File: src/rtl/mem_stage_pkg.sv
// Shared types and constants for the MEM pipeline stage: FSM state
// encoding, control-bit positions inside the EX/MEM control fields,
// and the data/register widths.
package mem_stage_pkg;

    localparam int DATA_W = 32;
    localparam int REG_W  = 5;
    localparam int WB_W   = 2;
    localparam int MEM_W  = 3;
    localparam int CNT_W  = 8;

    // i_MEM_control bit positions
    localparam int MEM_BRANCH = 2;
    localparam int MEM_READ   = 1;
    localparam int MEM_WRITE  = 0;

    // i_WB_control bit positions
    localparam int WB_REG_WRITE  = 1;
    localparam int WB_MEM_TO_REG = 0;

    typedef enum logic {
        ST_IDLE   = 1'b0,
        ST_ACCESS = 1'b1
    } mem_state_e;

endpackage

File: src/rtl/mem_wb_reg.sv
// MEM/WB pipeline register. Loads either the incoming fields or a bubble
// (all zeros, which also clears WB control so nothing is written back).
module mem_wb_reg
    import mem_stage_pkg::*;
(
    input  logic              i_clk,
    input  logic              i_rst_n,
    input  logic              i_load_bubble,
    input  logic [DATA_W-1:0] i_read_data,
    input  logic [DATA_W-1:0] i_result,
    input  logic [REG_W-1:0]  i_write_reg,
    input  logic [WB_W-1:0]   i_wb_control,
    output logic [DATA_W-1:0] o_read_data,
    output logic [DATA_W-1:0] o_result,
    output logic [REG_W-1:0]  o_write_reg,
    output logic [WB_W-1:0]   o_wb_control
);

    logic [DATA_W-1:0] read_data_q, read_data_d;
    logic [DATA_W-1:0] result_q, result_d;
    logic [REG_W-1:0]  write_reg_q, write_reg_d;
    logic [WB_W-1:0]   wb_control_q, wb_control_d;

    // Select between the incoming instruction and a bubble.
    always_comb begin
        read_data_d  = i_read_data;
        result_d     = i_result;
        write_reg_d  = i_write_reg;
        wb_control_d = i_wb_control;
        if (i_load_bubble) begin
            read_data_d  = '0;
            result_d     = '0;
            write_reg_d  = '0;
            wb_control_d = '0;
        end
    end

    // Pipeline register with synchronous active-low reset.
    always_ff @(posedge i_clk) begin
        if (!i_rst_n) begin
            read_data_q  <= '0;
            result_q     <= '0;
            write_reg_q  <= '0;
            wb_control_q <= '0;
        end else begin
            read_data_q  <= read_data_d;
            result_q     <= result_d;
            write_reg_q  <= write_reg_d;
            wb_control_q <= wb_control_d;
        end
    end

    assign o_read_data  = read_data_q;
    assign o_result     = result_q;
    assign o_write_reg  = write_reg_q;
    assign o_wb_control = wb_control_q;

endmodule

File: src/rtl/mem_access_unit.sv
// MEM pipeline stage: data-memory handshake with stall/timeout handling,
// branch redirect, and MEM/WB capture.
// Optional build macro DMEM_ALIGN_CHECK_EN: when defined, misaligned
// word accesses are rejected with an o_misalign pulse; when undefined the
// low two address bits are forced to zero and o_misalign is tied low.
//
// state     | meaning
// ----------+-------------------------------------------------------------
// ST_IDLE   | no request outstanding; decode EX/MEM, start access if any
// ST_ACCESS | request held on the dmem port until ready or timeout
module mem_access_unit
    import mem_stage_pkg::*;
#(
    parameter int DMEM_TIMEOUT = 16
) (
    input  logic              i_clk,
    input  logic              i_rst_n,
    input  logic [DATA_W-1:0] i_branch_pc,
    input  logic [DATA_W-1:0] i_result,
    input  logic [DATA_W-1:0] i_read_data2,
    input  logic              i_zero,
    input  logic [REG_W-1:0]  i_write_reg,
    input  logic [WB_W-1:0]   i_WB_control,
    input  logic [MEM_W-1:0]  i_MEM_control,
    output logic              o_dmem_req,
    output logic              o_dmem_we,
    output logic [DATA_W-1:0] o_dmem_addr,
    output logic [DATA_W-1:0] o_dmem_wdata,
    input  logic [DATA_W-1:0] i_dmem_rdata,
    input  logic              i_dmem_ready,
    output logic              o_pc_src,
    output logic [DATA_W-1:0] o_branch_pc,
    output logic              o_stall,
    output logic [DATA_W-1:0] o_read_data,
    output logic [DATA_W-1:0] o_result,
    output logic [REG_W-1:0]  o_write_reg,
    output logic [WB_W-1:0]   o_WB_control,
    output logic              o_dmem_err,
    output logic              o_misalign
);

    // Last ACCESS cycle index before the wait is abandoned.
    localparam logic [CNT_W-1:0] CNT_LAST = CNT_W'(DMEM_TIMEOUT - 1);

    mem_state_e        state_q, state_d;
    logic [CNT_W-1:0]  cnt_q, cnt_d;
    logic              err_q, err_d;

    logic              mem_read, mem_write, branch;
    logic              is_access, is_illegal, misalign;
    logic              stall, load_bubble;
    logic [DATA_W-1:0] wb_read_data;
    logic [DATA_W-1:0] dmem_addr;

    assign mem_read   = i_MEM_control[MEM_READ];
    assign mem_write  = i_MEM_control[MEM_WRITE];
    assign branch     = i_MEM_control[MEM_BRANCH];
    assign is_access  = mem_read ^ mem_write;
    assign is_illegal = mem_read & mem_write;

`ifdef DMEM_ALIGN_CHECK_EN
    logic misalign_q, misalign_d;

    assign misalign  = is_access && (i_result[1:0] != 2'b00);
    assign dmem_addr = i_result;

    // A rejected misaligned access is flagged for one cycle.
    always_comb begin
        misalign_d = (state_q == ST_IDLE) && misalign;
    end

    // Misalign pulse register.
    always_ff @(posedge i_clk) begin
        if (!i_rst_n) begin
            misalign_q <= 1'b0;
        end else begin
            misalign_q <= misalign_d;
        end
    end

    assign o_misalign = misalign_q;
`else
    assign misalign   = 1'b0;
    assign dmem_addr  = {i_result[DATA_W-1:2], 2'b00};
    assign o_misalign = 1'b0;
`endif

    // Next-state, wait counter, stall and MEM/WB load selection.
    always_comb begin
        state_d      = state_q;
        cnt_d        = cnt_q;
        err_d        = 1'b0;
        stall        = 1'b0;
        load_bubble  = 1'b0;
        wb_read_data = '0;
        case (state_q)
            ST_IDLE: begin
                if (is_illegal) begin
                    err_d       = 1'b1;
                    load_bubble = 1'b1;
                end else if (misalign) begin
                    load_bubble = 1'b1;
                end else if (is_access) begin
                    stall       = 1'b1;
                    load_bubble = 1'b1;
                    state_d     = ST_ACCESS;
                    cnt_d       = '0;
                end
            end
            ST_ACCESS: begin
                if (i_dmem_ready) begin
                    state_d      = ST_IDLE;
                    cnt_d        = '0;
                    wb_read_data = mem_read ? i_dmem_rdata : '0;
                end else if (cnt_q == CNT_LAST) begin
                    // Give up: release the pipeline with a bubble.
                    state_d     = ST_IDLE;
                    cnt_d       = '0;
                    err_d       = 1'b1;
                    load_bubble = 1'b1;
                end else begin
                    stall       = 1'b1;
                    load_bubble = 1'b1;
                    cnt_d       = cnt_q + CNT_W'(1);
                end
            end
            default: begin
                state_d = ST_IDLE;
                cnt_d   = '0;
            end
        endcase
    end

    // State, counter and error-pulse registers.
    always_ff @(posedge i_clk) begin
        if (!i_rst_n) begin
            state_q <= ST_IDLE;
            cnt_q   <= '0;
            err_q   <= 1'b0;
        end else begin
            state_q <= state_d;
            cnt_q   <= cnt_d;
            err_q   <= err_d;
        end
    end

    // Combinational outputs are held at zero while reset is asserted.
    assign o_stall      = i_rst_n & stall;
    assign o_dmem_req   = i_rst_n & (state_q == ST_ACCESS);
    assign o_dmem_we    = o_dmem_req & mem_write;
    assign o_dmem_addr  = i_rst_n ? dmem_addr : '0;
    assign o_dmem_wdata = i_rst_n ? i_read_data2 : '0;
    assign o_pc_src     = i_rst_n & branch & i_zero;
    assign o_branch_pc  = i_rst_n ? i_branch_pc : '0;
    assign o_dmem_err   = err_q;

    mem_wb_reg u_mem_wb_reg (
        .i_clk         (i_clk),
        .i_rst_n       (i_rst_n),
        .i_load_bubble (load_bubble),
        .i_read_data   (wb_read_data),
        .i_result      (i_result),
        .i_write_reg   (i_write_reg),
        .i_wb_control  (i_WB_control),
        .o_read_data   (o_read_data),
        .o_result      (o_result),
        .o_write_reg   (o_write_reg),
        .o_wb_control  (o_WB_control)
    );

endmodule

File: config.mk
export PLATFORM = asap7
export DESIGN_NAME = mem_access_unit
export DESIGN_NICKNAME = d
export VERILOG_FILES = /design/src/rtl/mem_stage_pkg.sv /design/src/rtl/mem_wb_reg.sv /design/src/rtl/mem_access_unit.sv
export SDC_FILE = /design/constraint.sdc
export NUM_CORES = 1
export LEC_CHECK = 0
export BUFFER_PORTS_ARGS = -buffer_cell BUFx2_ASAP7_75t_R
export CORE_MARGIN = 2
export CORE_UTILIZATION = 41
export CORNER = BC
export CTS_CLUSTER_DIAMETER = 8
export DETAILED_ROUTE_END_ITERATION = 10
export GPL_ROUTABILITY_DRIVEN = 0
export PLACE_DENSITY = 0.85
export SLEW_MARGIN = 20
export SYNTH_ARGS = -nofsm -noshare
export SYNTH_HDL_FRONTEND = slang
export SYNTH_SLANG_ARGS = --single-unit
File: constraint.sdc
# times in ps, capacitances in fF
create_clock -name i_clk -period 190 [get_ports i_clk]
set_input_delay 9.5 -clock i_clk [delete_from_list [all_inputs] [get_ports i_clk]]
set_output_delay 9.5 -clock i_clk [all_outputs]
set_load 5 [all_outputs]
Yosys cells after proc, flatten, opt, wreduce, memory -nomap -nowiden
Index checks and enable logic that the tools add are counted.
Word-level totals
  register bits: 81
  input bits: 142
  output and inout port bits: 173
  logic and storage cells: 45
Cells by class
  add/sub/neg operators: 1
  eq/ne operators: 3
  multiplexer cells: 20
  bitwise logic cells: 11
  reductions and logical operators: 3
Operator list (number)
  two-way mux 32 bit: 3
  two-way mux 8 bit: 4
  case mux 8 bit (2 select lines): 1
  two-way mux 1 bit: 9
  adder 8 x 1 -> 8 bit (second input constant): 1
  equality test 8 x 4 -> 1 bit (second input constant): 1
  bitwise AND 1 bit: 6
  case mux 1 bit (2 select lines): 3
  OR reduction 5 bit: 1
  inequality test 2 bit (second input constant): 2
  NOT 1 bit: 4
  AND reduction 2 bit: 1
  OR reduction 2 bit: 1
  bitwise XOR 1 bit: 1

Longest topological paths before layout
Gate-level depths: netlist of run 1.
  depth in word-level cells: 5
  depth in mapped cells: 7
  depth with buffers taken out: 4

By module
From an unflattened synthesis of run 1, not the netlist that was laid out.
Second synthesis, totals
  cells, all modules: 432
  area total of the unflattened synthesis: 53.027 um2
By module, submodules not included
  mem_wb_reg: instances 1, cells an instance 229, area an instance 32.892 um2, sequential area each 20.704 um2
  mem_access_unit: instances 1, cells an instance 203, area an instance 20.135 um2, sequential area each 2.916 um2

Worst setup path before layout of run 1
OpenSTA, ideal clock, no wires.
  path type: register to register
  from: register state_q
  to: register u_mem_wb_reg.result_q[0] (netlist: u_mem_wb_reg.o_result[0])
  library setup time: 15.0 ps
  arrival time: 146.6 ps
  required time: 175.0 ps
  slack: 28.4 ps
  cell stages (with the launch flop): 8
  path buffers: 3
  period minus slack after synthesis: 161.6 ps
  path through: DFFHQNx1 -> BUFx4f -> INVx4 -> OR3x1 -> AOI21x1 -> BUFx3 -> BUFx3 -> AND2x2
Between the ends
  cells in the longest elaborated chain, start to end: 3
Ends and longest elaborated chain
  from (decl): RTL line mem_access_unit.sv:45  | mem_state_e state_q, state_d;
  from (signal assigned): RTL line mem_access_unit.sv:141  | state_q <= state_d;
  NOT 1 bit
  case mux 1 bit (2 select lines) *: RTL line mem_access_unit.sv:96  | case (state_q)
  OR reduction 2 bit (no source line) *
  to (signal assigned): RTL line mem_wb_reg.sv:47  | result_q <= result_d;
  to (decl): RTL line mem_wb_reg.sv:20  | logic [DATA_W-1:0] result_q, result_d;
Mark *: on every way between the ends. The rest lies on a longest branch, timed or not.
A chain may end at the register's enable or synchronous reset.

Worst setup path after layout of run 1
  from: register cnt_q[1]
  to: output o_stall
Between the ends
  cells in the longest elaborated chain, start to end: 5
Ends and longest elaborated chain
  from (decl): RTL line mem_access_unit.sv:46  | logic [CNT_W-1:0] cnt_q, cnt_d;
  from (signal assigned): RTL line mem_access_unit.sv:142  | cnt_q <= cnt_d;
  equality test 8 x 4 -> 1 bit: RTL line mem_access_unit.sv:115  | end else if (cnt_q == CNT_LAST) begin
  two-way mux 1 bit: RTL line mem_access_unit.sv:115
  two-way mux 1 bit: RTL line mem_access_unit.sv:111  | if (i_dmem_ready) begin
  case mux 1 bit (2 select lines): RTL line mem_access_unit.sv:96
  bitwise AND 1 bit: RTL line mem_access_unit.sv:148  | assign o_stall = i_rst_n & stall;
  to (decl): RTL line mem_access_unit.sv:33  | output logic o_stall,
No other way between the ends.

==> flow_summary.json, run 1 <==
{
  "powerDensity_mw_per_mm2": 17800,
  "cp_num_cells": 4,
  "die_x_um": 14.8,
  "place_area_um2": 71.7,
  "finalInstanceArea_um2": 90.6,
  "drive_gt1_share_pct": 80.6,
  "numCtsBuffers": 9,
  "synth_top_area_share_pct": 49.3,
  "drv_slew": 0,
  "clockRootBuffer": "BUFx4",
  "fin_crit_sh_pct": 96.6,
  "final_common_cell": "BUFx2",
  "tritoncts": "built",
  "ys_warn_count": 1,
  "irDropWorstVdd_v": 0.0121,
  "grt_usage_pct": 11.4,
  "synth_cells": 387,
  "max_freq_mhz": 5450,
  "io_pins": 315,
  "grt_max_degree": 66,
  "crit_fanout": 2,
  "synth_top_area_cell": "DFFHQNx1",
  "setup_viol": 0,
  "core-area_um2": 113,
  "crit_buf_inv": 1,
  "syn_area_per_cell_um2": 0.124,
  "grt_pass1_wl_mm": 3.02,
  "layout_common_cells": "BUFx2 (527), AND2x2 (169), DFFHQNx1 (79)",
  "startpoint_type": "flip-flop",
  "r2r_start": "state_q$_SDFF_PN0_",
  "startpoint": "cnt_q[1]$_SDFFE_PN0P_",
  "endpoint": "o_stall",
  "drtIter0Drc": 47,
  "critPathArrivalTime_ps": 174,
  "reg2reg_to": "u_mem_wb_reg.o_read_data[17]$_SDFF_PP0_",
  "start_util_pct": 42.3,
  "grt_pass1_vias": 5459,
  "drc_errors": 0,
  "path_delay_family": "flip-flops",
  "dr.pass1.iters": 3,
  "worstMarginPinSlew_ps": 99.7,
  "synth.distinct_cells": 26,
  "leakage_nw": 62.7,
  "slowest_delay_ps": 40,
  "drt-total-wl_mm": 2.25,
  "cts.sinks": 81,
  "clkTransAtPathRegs_ps": 19,
  "layout_min_cycle_time_ps": 183,
  "hold_viol": 0,
  "overflow": 0,
  "clk_latency_ps": 47,
  "reg2regPathDepth": 6,
  "syn_area_um2": 47.9,
  "synth_seq_cells": 81,
  "dieArea_um2": 219,
  "fp-row-count": 39,
  "endpoint_kind": "primary output",
  "antenna_cells": 0,
  "final_antenna_net_count": 0,
  "fin_nets": 1062,
  "r2r_slack_ps": 15,
  "vias": 5419,
  "place_hpwl_mm": 1.56,
  "synth_area_leaders": "DFFHQNx1 (49%), AND2x2 (31%), INVx1 (6.7%), BUFx2 (2.4%), OAI21x1 (1.2%)",
  "holdWs_ps": 3.40,
  "crit_chain": "OR4x1, OA31x2, OA21x2, BUFx6f",
  "htreeDepth": 3,
  "routed_via_density": 5.40,
  "worstPathRequired_ps": 181,
  "die_height_um": 14.8,
  "wl_per_cell_um": 2.24,
  "worstSetupPathType": "flip-flop to primary output",
  "numPortBuffers": 311,
  "clk_path_buf_depth": 2,
  "syn2layout_area_growth_pct": 89.2,
  "relSlewSlack_pct": 68.8,
  "finClkSkew_ps": 2.84,
  "cpMaxStageDelayCell": "DFFHQNx1",
  "status": "finished, final reports clean",
  "maxCapViolations": 0,
  "hold_class": "input port to flip-flop",
  "ys_seq_area_share_pct": 49.3
}
-- cell usage after synthesis --
library cell / number
AND2x2: 169
DFFHQNx1: 81
INVx1: 73
BUFx2: 16
AND3x1: 6
BUFx3: 5
OAI21x1: 5
OA21x2: 4
NAND2x1: 3
NOR2x1: 3
XOR2x2: 3
AO21x1: 2
OA211x2: 2
OR3x1: 2
OR4x1: 2
AND2x6: 1
AND3x2: 1
AOI21x1: 1
BUFx4f: 1
INVx4: 1
OA31x2: 1
OR2x2: 1
OR3x4: 1
OR4x2: 1
TIELOx1: 1
XNOR2x2: 1
-- metrics by stage --
stage	std cells	util (%)	total power [mW]	setup TNS, ps	setup slack, ps
after floorplan	389	-	0.914	0	28.4
after global placement	760	63.4	1.06	0	24.2
after detailed placement	760	63.4	1.06	0	21.7
after CTS	942	76.0	1.58	0	0.527
after global routing	1003	80.0	1.65	-0.203	-0.203
final	1003	80.0	1.61	0	6.51
-- kinds of logic (layout without fill, tap and decap cells) --
group | after synthesis | count (layout) | synth area share (%)
and+or+nand+nor | 190 | 190 | 35.2
buffers and inverters | 96 | 632 | 10.4
xor gates and xnor gates | 4 | 4 | 1.34
AOI/OAI and AO/OA | 15 | 15 | 3.62
other | 1 | 3 | 0.0914
DFF | 81 | 81 | 49.3
-- worst reg2reg max path: cells and delay by family (launching register included) --
| kind | cells | stage delay (ps) |
|---|---|---|
| simple gates | 3 | 69 |
| flops | 1 | 56 |
| buf+inv | 3 | 44 |
-- area by class of cell --
type	instances	area [um^2]
Tap cell	78	2.27
Inverter	74	3.28
Clock inverter	4	0.379
Fill cell	446	22.6
Sequential cell	81	23.6
Tie cell	3	0.131
Timing Repair Buffer	542	40.0
Multi-Input combinational cell	209	19.2
Clock buffer	12	1.66
-- routing by layer --
metal  GRT usage (%)  vias up  wire length, um
M7                 0        -                0
M6                 0        0                0
M5              5.52        2              157
M4              12.1      145              475
M3              22.8      513             1030
M2              16.3     2595              585
M1                 -     2164                -
-- how the worst min path moves through the flow --
stage | startpoint | end | cells past startpoint
after floorplan | i_result[0] | u_mem_wb_reg.o_result[0]$_SDFF_PP0_ | 1
after global placement | i_result[1] | u_mem_wb_reg.o_result[1]$_SDFF_PP0_ | 2
after detailed placement | i_dmem_rdata[2] | u_mem_wb_reg.o_read_data[2]$_SDFF_PP0_ | 2
after CTS | i_dmem_rdata[29] | u_mem_wb_reg.o_read_data[29]$_SDFF_PP0_ | 2
after global routing | i_MEM_control[0] | o_dmem_err$_SDFF_PN0_ | 4
final | i_MEM_control[0] | o_dmem_err$_SDFF_PN0_ | 4
-- timing repair --
item | in CTS | in global routing
resized for setup | 2 | 3
gates cloned | 0 | 0
hold buffers | 159 | 57
endpoints found under the hold margin | 73 | 20
pin swaps | 1 | 2
endpoints found under the setup margin | 1 | 1
setup buffers | 7 | 4
-- power by group --
group	switching (mW)	internal (mW)
logic	0.220	0.234
clock network	0.244	0.241
registers	0.00838	0.666
total	0.472	1.14
No activity file was read; power rests on OpenSTA's default activity.
==> run 2: changes to the inputs <==
--- a/config.mk
+++ b/config.mk
@@ -14,5 +14,5 @@
 export GPL_ROUTABILITY_DRIVEN = 0
 export PLACE_DENSITY = 0.85
-export SLEW_MARGIN = 20
+export SLEW_MARGIN = 10
 export SYNTH_ARGS = -nofsm -noshare
 export SYNTH_HDL_FRONTEND = slang
==> constraint.sdc (replaced) <==
# times in ps, capacitances in fF
create_clock -name i_clk -period 190 [get_ports i_clk]
set_input_delay 0 -clock i_clk [delete_from_list [all_inputs] [get_ports i_clk]]
set_output_delay 0 -clock i_clk [all_outputs]
set_load 5 [all_outputs]
==> flow_summary.json, run 2 (synthesized netlist as in run 1, its figures left out) <==
{
  "place_hpwl_mm": 1.54,
  "final_antenna_net_count": 0,
  "fin_nets": 1078,
  "hold-path-cell-count": 5,
  "fillers": 436,
  "crit_fanout": 3,
  "grt_pass1_vias": 5235,
  "worstMarginPinSlew_ps": 116,
  "drc_errors": 0,
  "multiInputGateArea_um2": 19.2,
  "dieArea_um2": 219,
  "fin_crit_sh_pct": 95.1,
  "relSlewSlack_pct": 63.8,
  "hold_class": "input port to flip-flop",
  "drive_gt1_share_pct": 80.8,
  "numCtsBuffers": 9,
  "slowest_delay_ps": 45,
  "crit_chain": "OR4x1, OA31x2, OA21x2, BUFx2",
  "overflow": 0,
  "clockRootBuffer": "BUFx4",
  "setup_viol": 0,
  "die_x_um": 14.8,
  "r2r_slack_ps": 14,
  "clk_latency_ps": 46,
  "drv_slew": 0,
  "powerDensity_mw_per_mm2": 18000,
  "grt_pass1_wl_mm": 2.97,
  "antenna_cells": 0,
  "wl_per_cell_um": 2.28,
  "post-place-ws_ps": 21.2,
  "cpMaxStageDelayCell": "DFFHQNx1",
  "tns_ps": 0,
  "htreeDepth": 3,
  "clk_path_buf_depth": 2,
  "min_to": "u_mem_wb_reg.o_result[1]$_SDFF_PP0_",
  "final_core_util_pct": 80.9,
  "finClkSkew_ps": 2.49,
  "grt_max_degree": 96,
  "status": "finished, final reports clean",
  "clkTransAtPathRegs_ps": 20,
  "vias": 5585,
  "hold_viol": 0,
  "final_common_cell": "BUFx2",
  "layout_common_cells": "BUFx2 (553), AND2x2 (169), DFFHQNx1 (80)",
  "leakage_nw": 62.7,
  "dr.pass1.iters": 3,
  "drt-total-wl_mm": 2.32,
  "holdWs_ps": 0.765,
  "routed_via_density": 5.49,
  "fin_ws_ps": 9.40,
  "fp-row-count": 39,
  "maxCapViolations": 0,
  "worstPathRequired_ps": 190,
  "numPortBuffers": 311,
  "drtIter0Drc": 63,
  "grt_usage_pct": 11.3,
  "layout_min_cycle_time_ps": 181,
  "io_pins": 315,
  "reg2regPathDepth": 6,
  "worstSetupPathType": "flip-flop to primary output",
  "max_freq_mhz": 5540,
  "tritoncts": "built",
  "power_mw": 1.65,
  "rsz0062_at_grt": "false",
  "start_util_pct": 42.3,
  "startpoint_type": "flip-flop",
  "syn2layout_area_growth_pct": 91.4,
  "hp-start": "i_result[1]",
  "r2r_start": "state_q$_SDFF_PN0_",
  "reg2reg_to": "u_mem_wb_reg.o_read_data[27]$_SDFF_PP0_",
  "critPathArrivalTime_ps": 181,
  "die_height_um": 14.8,
  "endpoint_kind": "primary output",
  "core-area_um2": 113,
  "irDropWorstVdd_v": 0.0103,
  "area.sequential_um2": 23.6,
  "cts.sinks": 81
}
run 2: changes by cell type in the layout (fill, tap and decap cells not counted), sizes merged:
| cell | change |
|---|---|
| BUF | +18 |
| INV | -4 |
run 2: worst max path at each step:
stage	endpoint	slack, ps	from	cells after the start
2_1_floorplan	u_mem_wb_reg.o_result[0]$_SDFF_PP0_	28	state_q$_SDFF_PN0_	7
3_3_place_gp	cnt_q[5]$_SDFFE_PN0P_	24	cnt_q[0]$_SDFFE_PN0P_	4
3_5_place_dp	cnt_q[5]$_SDFFE_PN0P_	21	cnt_q[0]$_SDFFE_PN0P_	4
4_1_cts	o_stall	2	state_q$_SDFF_PN0_	4
5_1_grt	o_stall	2	cnt_q[1]$_SDFFE_PN0P_	4
6_report	o_stall	9	cnt_q[1]$_SDFFE_PN0P_	4
run 2: power breakdown:
group / internal, mW / switching (mW) / leakage (nW)
Clock: 0.296 / 0.216 / 1.87
Combinational: 0.239 / 0.223 / 47.5
Sequential: 0.667 / 0.00903 / 13.3
run 2: timing repair:
item | CTS | global route
hold endpoints to repair | 79 | 47
setup endpoints to repair | 1 | 1
gates resized for setup | 0 | 1
setup buffers | 3 | 0
hold buffers | 156 | 85
gates cloned | 0 | 0
pin swaps | 1 | 0
run 2: metal layers:
layer / up-vias / GRT usage [%] / routed length [um]
M5: 0 / 4.54 / 140
M7: - / 0 / 0
M6: 0 / 0 / 0
M3: 544 / 22.0 / 1070
M2: 2696 / 16.7 / 613
M4: 151 / 12.7 / 492
M1: 2194 / - / -
run 2: per-stage QoR:
| stage | std cells | area, um^2 |
|---|---|---|
| 2_1_floorplan | 389 | 48.0 |
| 3_3_place_gp | 759 | 71.6 |
| 3_5_place_dp | 759 | 71.6 |
| 4_1_cts | 932 | 85.4 |
| 5_1_grt | 1017 | 91.6 |
| 6_report | 1017 | 91.6 |
run 2: area by class of cell:
class	instances	share of cell area, %
Timing Repair Buffer	558	44.7
Sequential cell	81	25.8
Multi-Input combinational cell	209	21.0
Inverter	74	3.58
Tap cell	78	2.48
Clock buffer	14	2.32
Tie cell	3	0.143
run 2: critical path: cells and delay by family, from the launching register on:
| family | cells | cell delay (ps) |
|---|---|---|
| DFF | 1 | 45 |
| AOI/OAI and AO/OA | 2 | 39 |
| and+or+nand+nor | 1 | 31 |
| buffers and inverters | 1 | 19 |
==> run 3: changes to the inputs <==
Settings changed: CELL_PAD_IN_SITES_DETAIL_PLACEMENT set to 0, CELL_PAD_IN_SITES_GLOBAL_PLACEMENT set to 1, CORE_UTILIZATION 41 to 28, PLACE_DENSITY 0.85 to 0.84, RECOVER_POWER set to 25.
==> flow_summary.json, run 3 (synthesized netlist as in run 1, its figures left out) <==
{
  "status": "finished, final reports clean",
  "worstPathRequired_ps": 190,
  "max_freq_mhz": 5480,
  "relSlewSlack_pct": 64.2,
  "fin_crit_sh_pct": 96.1,
  "layout_common_cells": "BUFx2 (592), AND2x2 (169), DFFHQNx1 (81)",
  "hold_class": "input port to flip-flop",
  "routed_via_density": 5.08,
  "numCtsBuffers": 9,
  "finClkSkew_ps": 2.76,
  "cts.sinks": 81,
  "grt_max_degree": 87,
  "drtIter0Drc": 75,
  "layout_min_cycle_time_ps": 183,
  "drc_errors": 0,
  "irDropWorstVdd_v": 0.00616,
  "reg2reg_to": "u_mem_wb_reg.o_read_data[22]$_SDFF_PP0_",
  "holdWs_ps": 2.12,
  "post-place-ws_ps": 19.6,
  "reg2regPathDepth": 7,
  "dr.pass1.iters": 4,
  "vias": 5461,
  "critPathArrivalTime_ps": 183,
  "cts_resized": 0,
  "final_antenna_net_count": 0,
  "startpoint_type": "flip-flop",
  "dieArea_um2": 292,
  "clk_latency_ps": 47,
  "fp-row-count": 47,
  "grt_pass1_vias": 5169,
  "endpoint": "o_stall",
  "r2r_start": "state_q$_SDFF_PN0_",
  "maxCapViolations": 0,
  "worstMarginPinSlew_ps": 115,
  "crit_fanout": 3,
  "tritoncts": "built",
  "power_mw": 1.59,
  "fin_nets": 1120,
  "final_common_cell": "BUFx2",
  "antenna_cells": 0,
  "syn2layout_area_growth_pct": 98.6,
  "clk_path_buf_depth": 2,
  "endpoint_kind": "primary output",
  "finalInstanceArea_um2": 95.1,
  "htreeDepth": 3,
  "drv_slew": 0,
  "drt-total-wl_mm": 2.05,
  "fin_ws_ps": 7.49,
  "worstSetupPathType": "flip-flop to primary output",
  "overflow": 0,
  "clockRootBuffer": "BUFx4",
  "r2r_slack_ps": 9,
  "powerDensity_mw_per_mm2": 16700,
  "start_util_pct": 29.0,
  "tns_ps": 0,
  "hold_viol": 0,
  "grt_pass1_wl_mm": 2.71,
  "die_height_um": 17.1,
  "final_core_util_pct": 57.6,
  "io_pins": 315,
  "grt_usage_pct": 7.49,
  "numPortBuffers": 311,
  "stdcell_count": 1076,
  "drive_gt1_share_pct": 81.6,
  "place_area_um2": 72.4,
  "place_hpwl_mm": 1.51,
  "core-area_um2": 165,
  "clkTransAtPathRegs_ps": 19,
  "wl_per_cell_um": 1.90,
  "leakage_nw": 64.6,
  "rsz0062_at_grt": "false",
  "setup_viol": 0,
  "dpl.cell_count": 776,
  "startpoint": "cnt_q[3]$_SDFFE_PN0P_",
  "die_x_um": 17.1
}
==> run 3: cell types whose count changed in the layout (fill, tap and decap cells not counted), moves of 2 or more <==
| cell | delta |
|---|---|
| INVx3 | +2 |
| BUFx12 | -3 |
| BUFx2 | +39 |
| BUFx3 | +4 |
| BUFx6f | -2 |
==> run 3: area by class of cell <==
cell class | instances | area, um^2
fillers | 719 | 70.1
repair buffers | 600 | 44.3
flip-flops and latches | 81 | 23.6
multi-input cells | 209 | 19.2
inverters | 74 | 3.28
well taps | 94 | 2.74
clock buffers | 12 | 1.55
clock inverters | 3 | 0.262
tie cells | 3 | 0.131
==> run 3: timing repair <==
item                                    4_1_cts  5_1_grt
setup buffers                                 3        2
endpoints found under the setup margin        1        1
hold buffers                                162      118
endpoints found under the hold margin        73       70
pin swaps                                     1        0
==> run 3: per-layer routing <==
metal  vias to the layer above  track usage (%)  wire length [um]  part of all wire [%]
M1                        2279                -                 -                     -
M2                        2562             11.5               572                    28
M3                         456             14.1               909                    44
M4                         162             7.39               402                    20
M5                           2             4.25               164                   8.0
M6                           0                0                 0                     0
M7                           -                0                 0                     0
==> run 3: worst min-delay path by stage <==
stage / startpoint / end / slack [ps] / depth (start not counted)
3_3_place_gp: i_write_reg[2] / u_mem_wb_reg.o_write_reg[2]$_SDFF_PP0_ / 15 / 2
5_1_grt: i_result[26] / u_mem_wb_reg.o_result[26]$_SDFF_PP0_ / 0.05 / 5
6_report: i_result[26] / u_mem_wb_reg.o_result[26]$_SDFF_PP0_ / 2 / 5
3_5_place_dp: i_WB_control[1] / u_mem_wb_reg.o_wb_control[1]$_SDFF_PP0_ / 15 / 2
4_1_cts: i_dmem_rdata[28] / u_mem_wb_reg.o_read_data[28]$_SDFF_PP0_ / -36 / 2
2_1_floorplan: i_result[0] / u_mem_wb_reg.o_result[0]$_SDFF_PP0_ / 3 / 1
==> run 3: worst max-delay path, stage by stage, from the launching register on <==
cell,delay (ps)
DFFHQNx1,43
OR4x1,33
OA31x2,21
OA21x2,17
BUFx2,19
==> run 3: power by group <==
group | total [mW] | leakage, nW | switching (mW) | internal, mW
registers | 0.673 | 13.3 | 0.00643 | 0.666
clock network | 0.437 | 1.47 | 0.224 | 0.213
logic | 0.482 | 49.8 | 0.224 | 0.257
total | 1.59 | 64.6 | 0.455 | 1.14
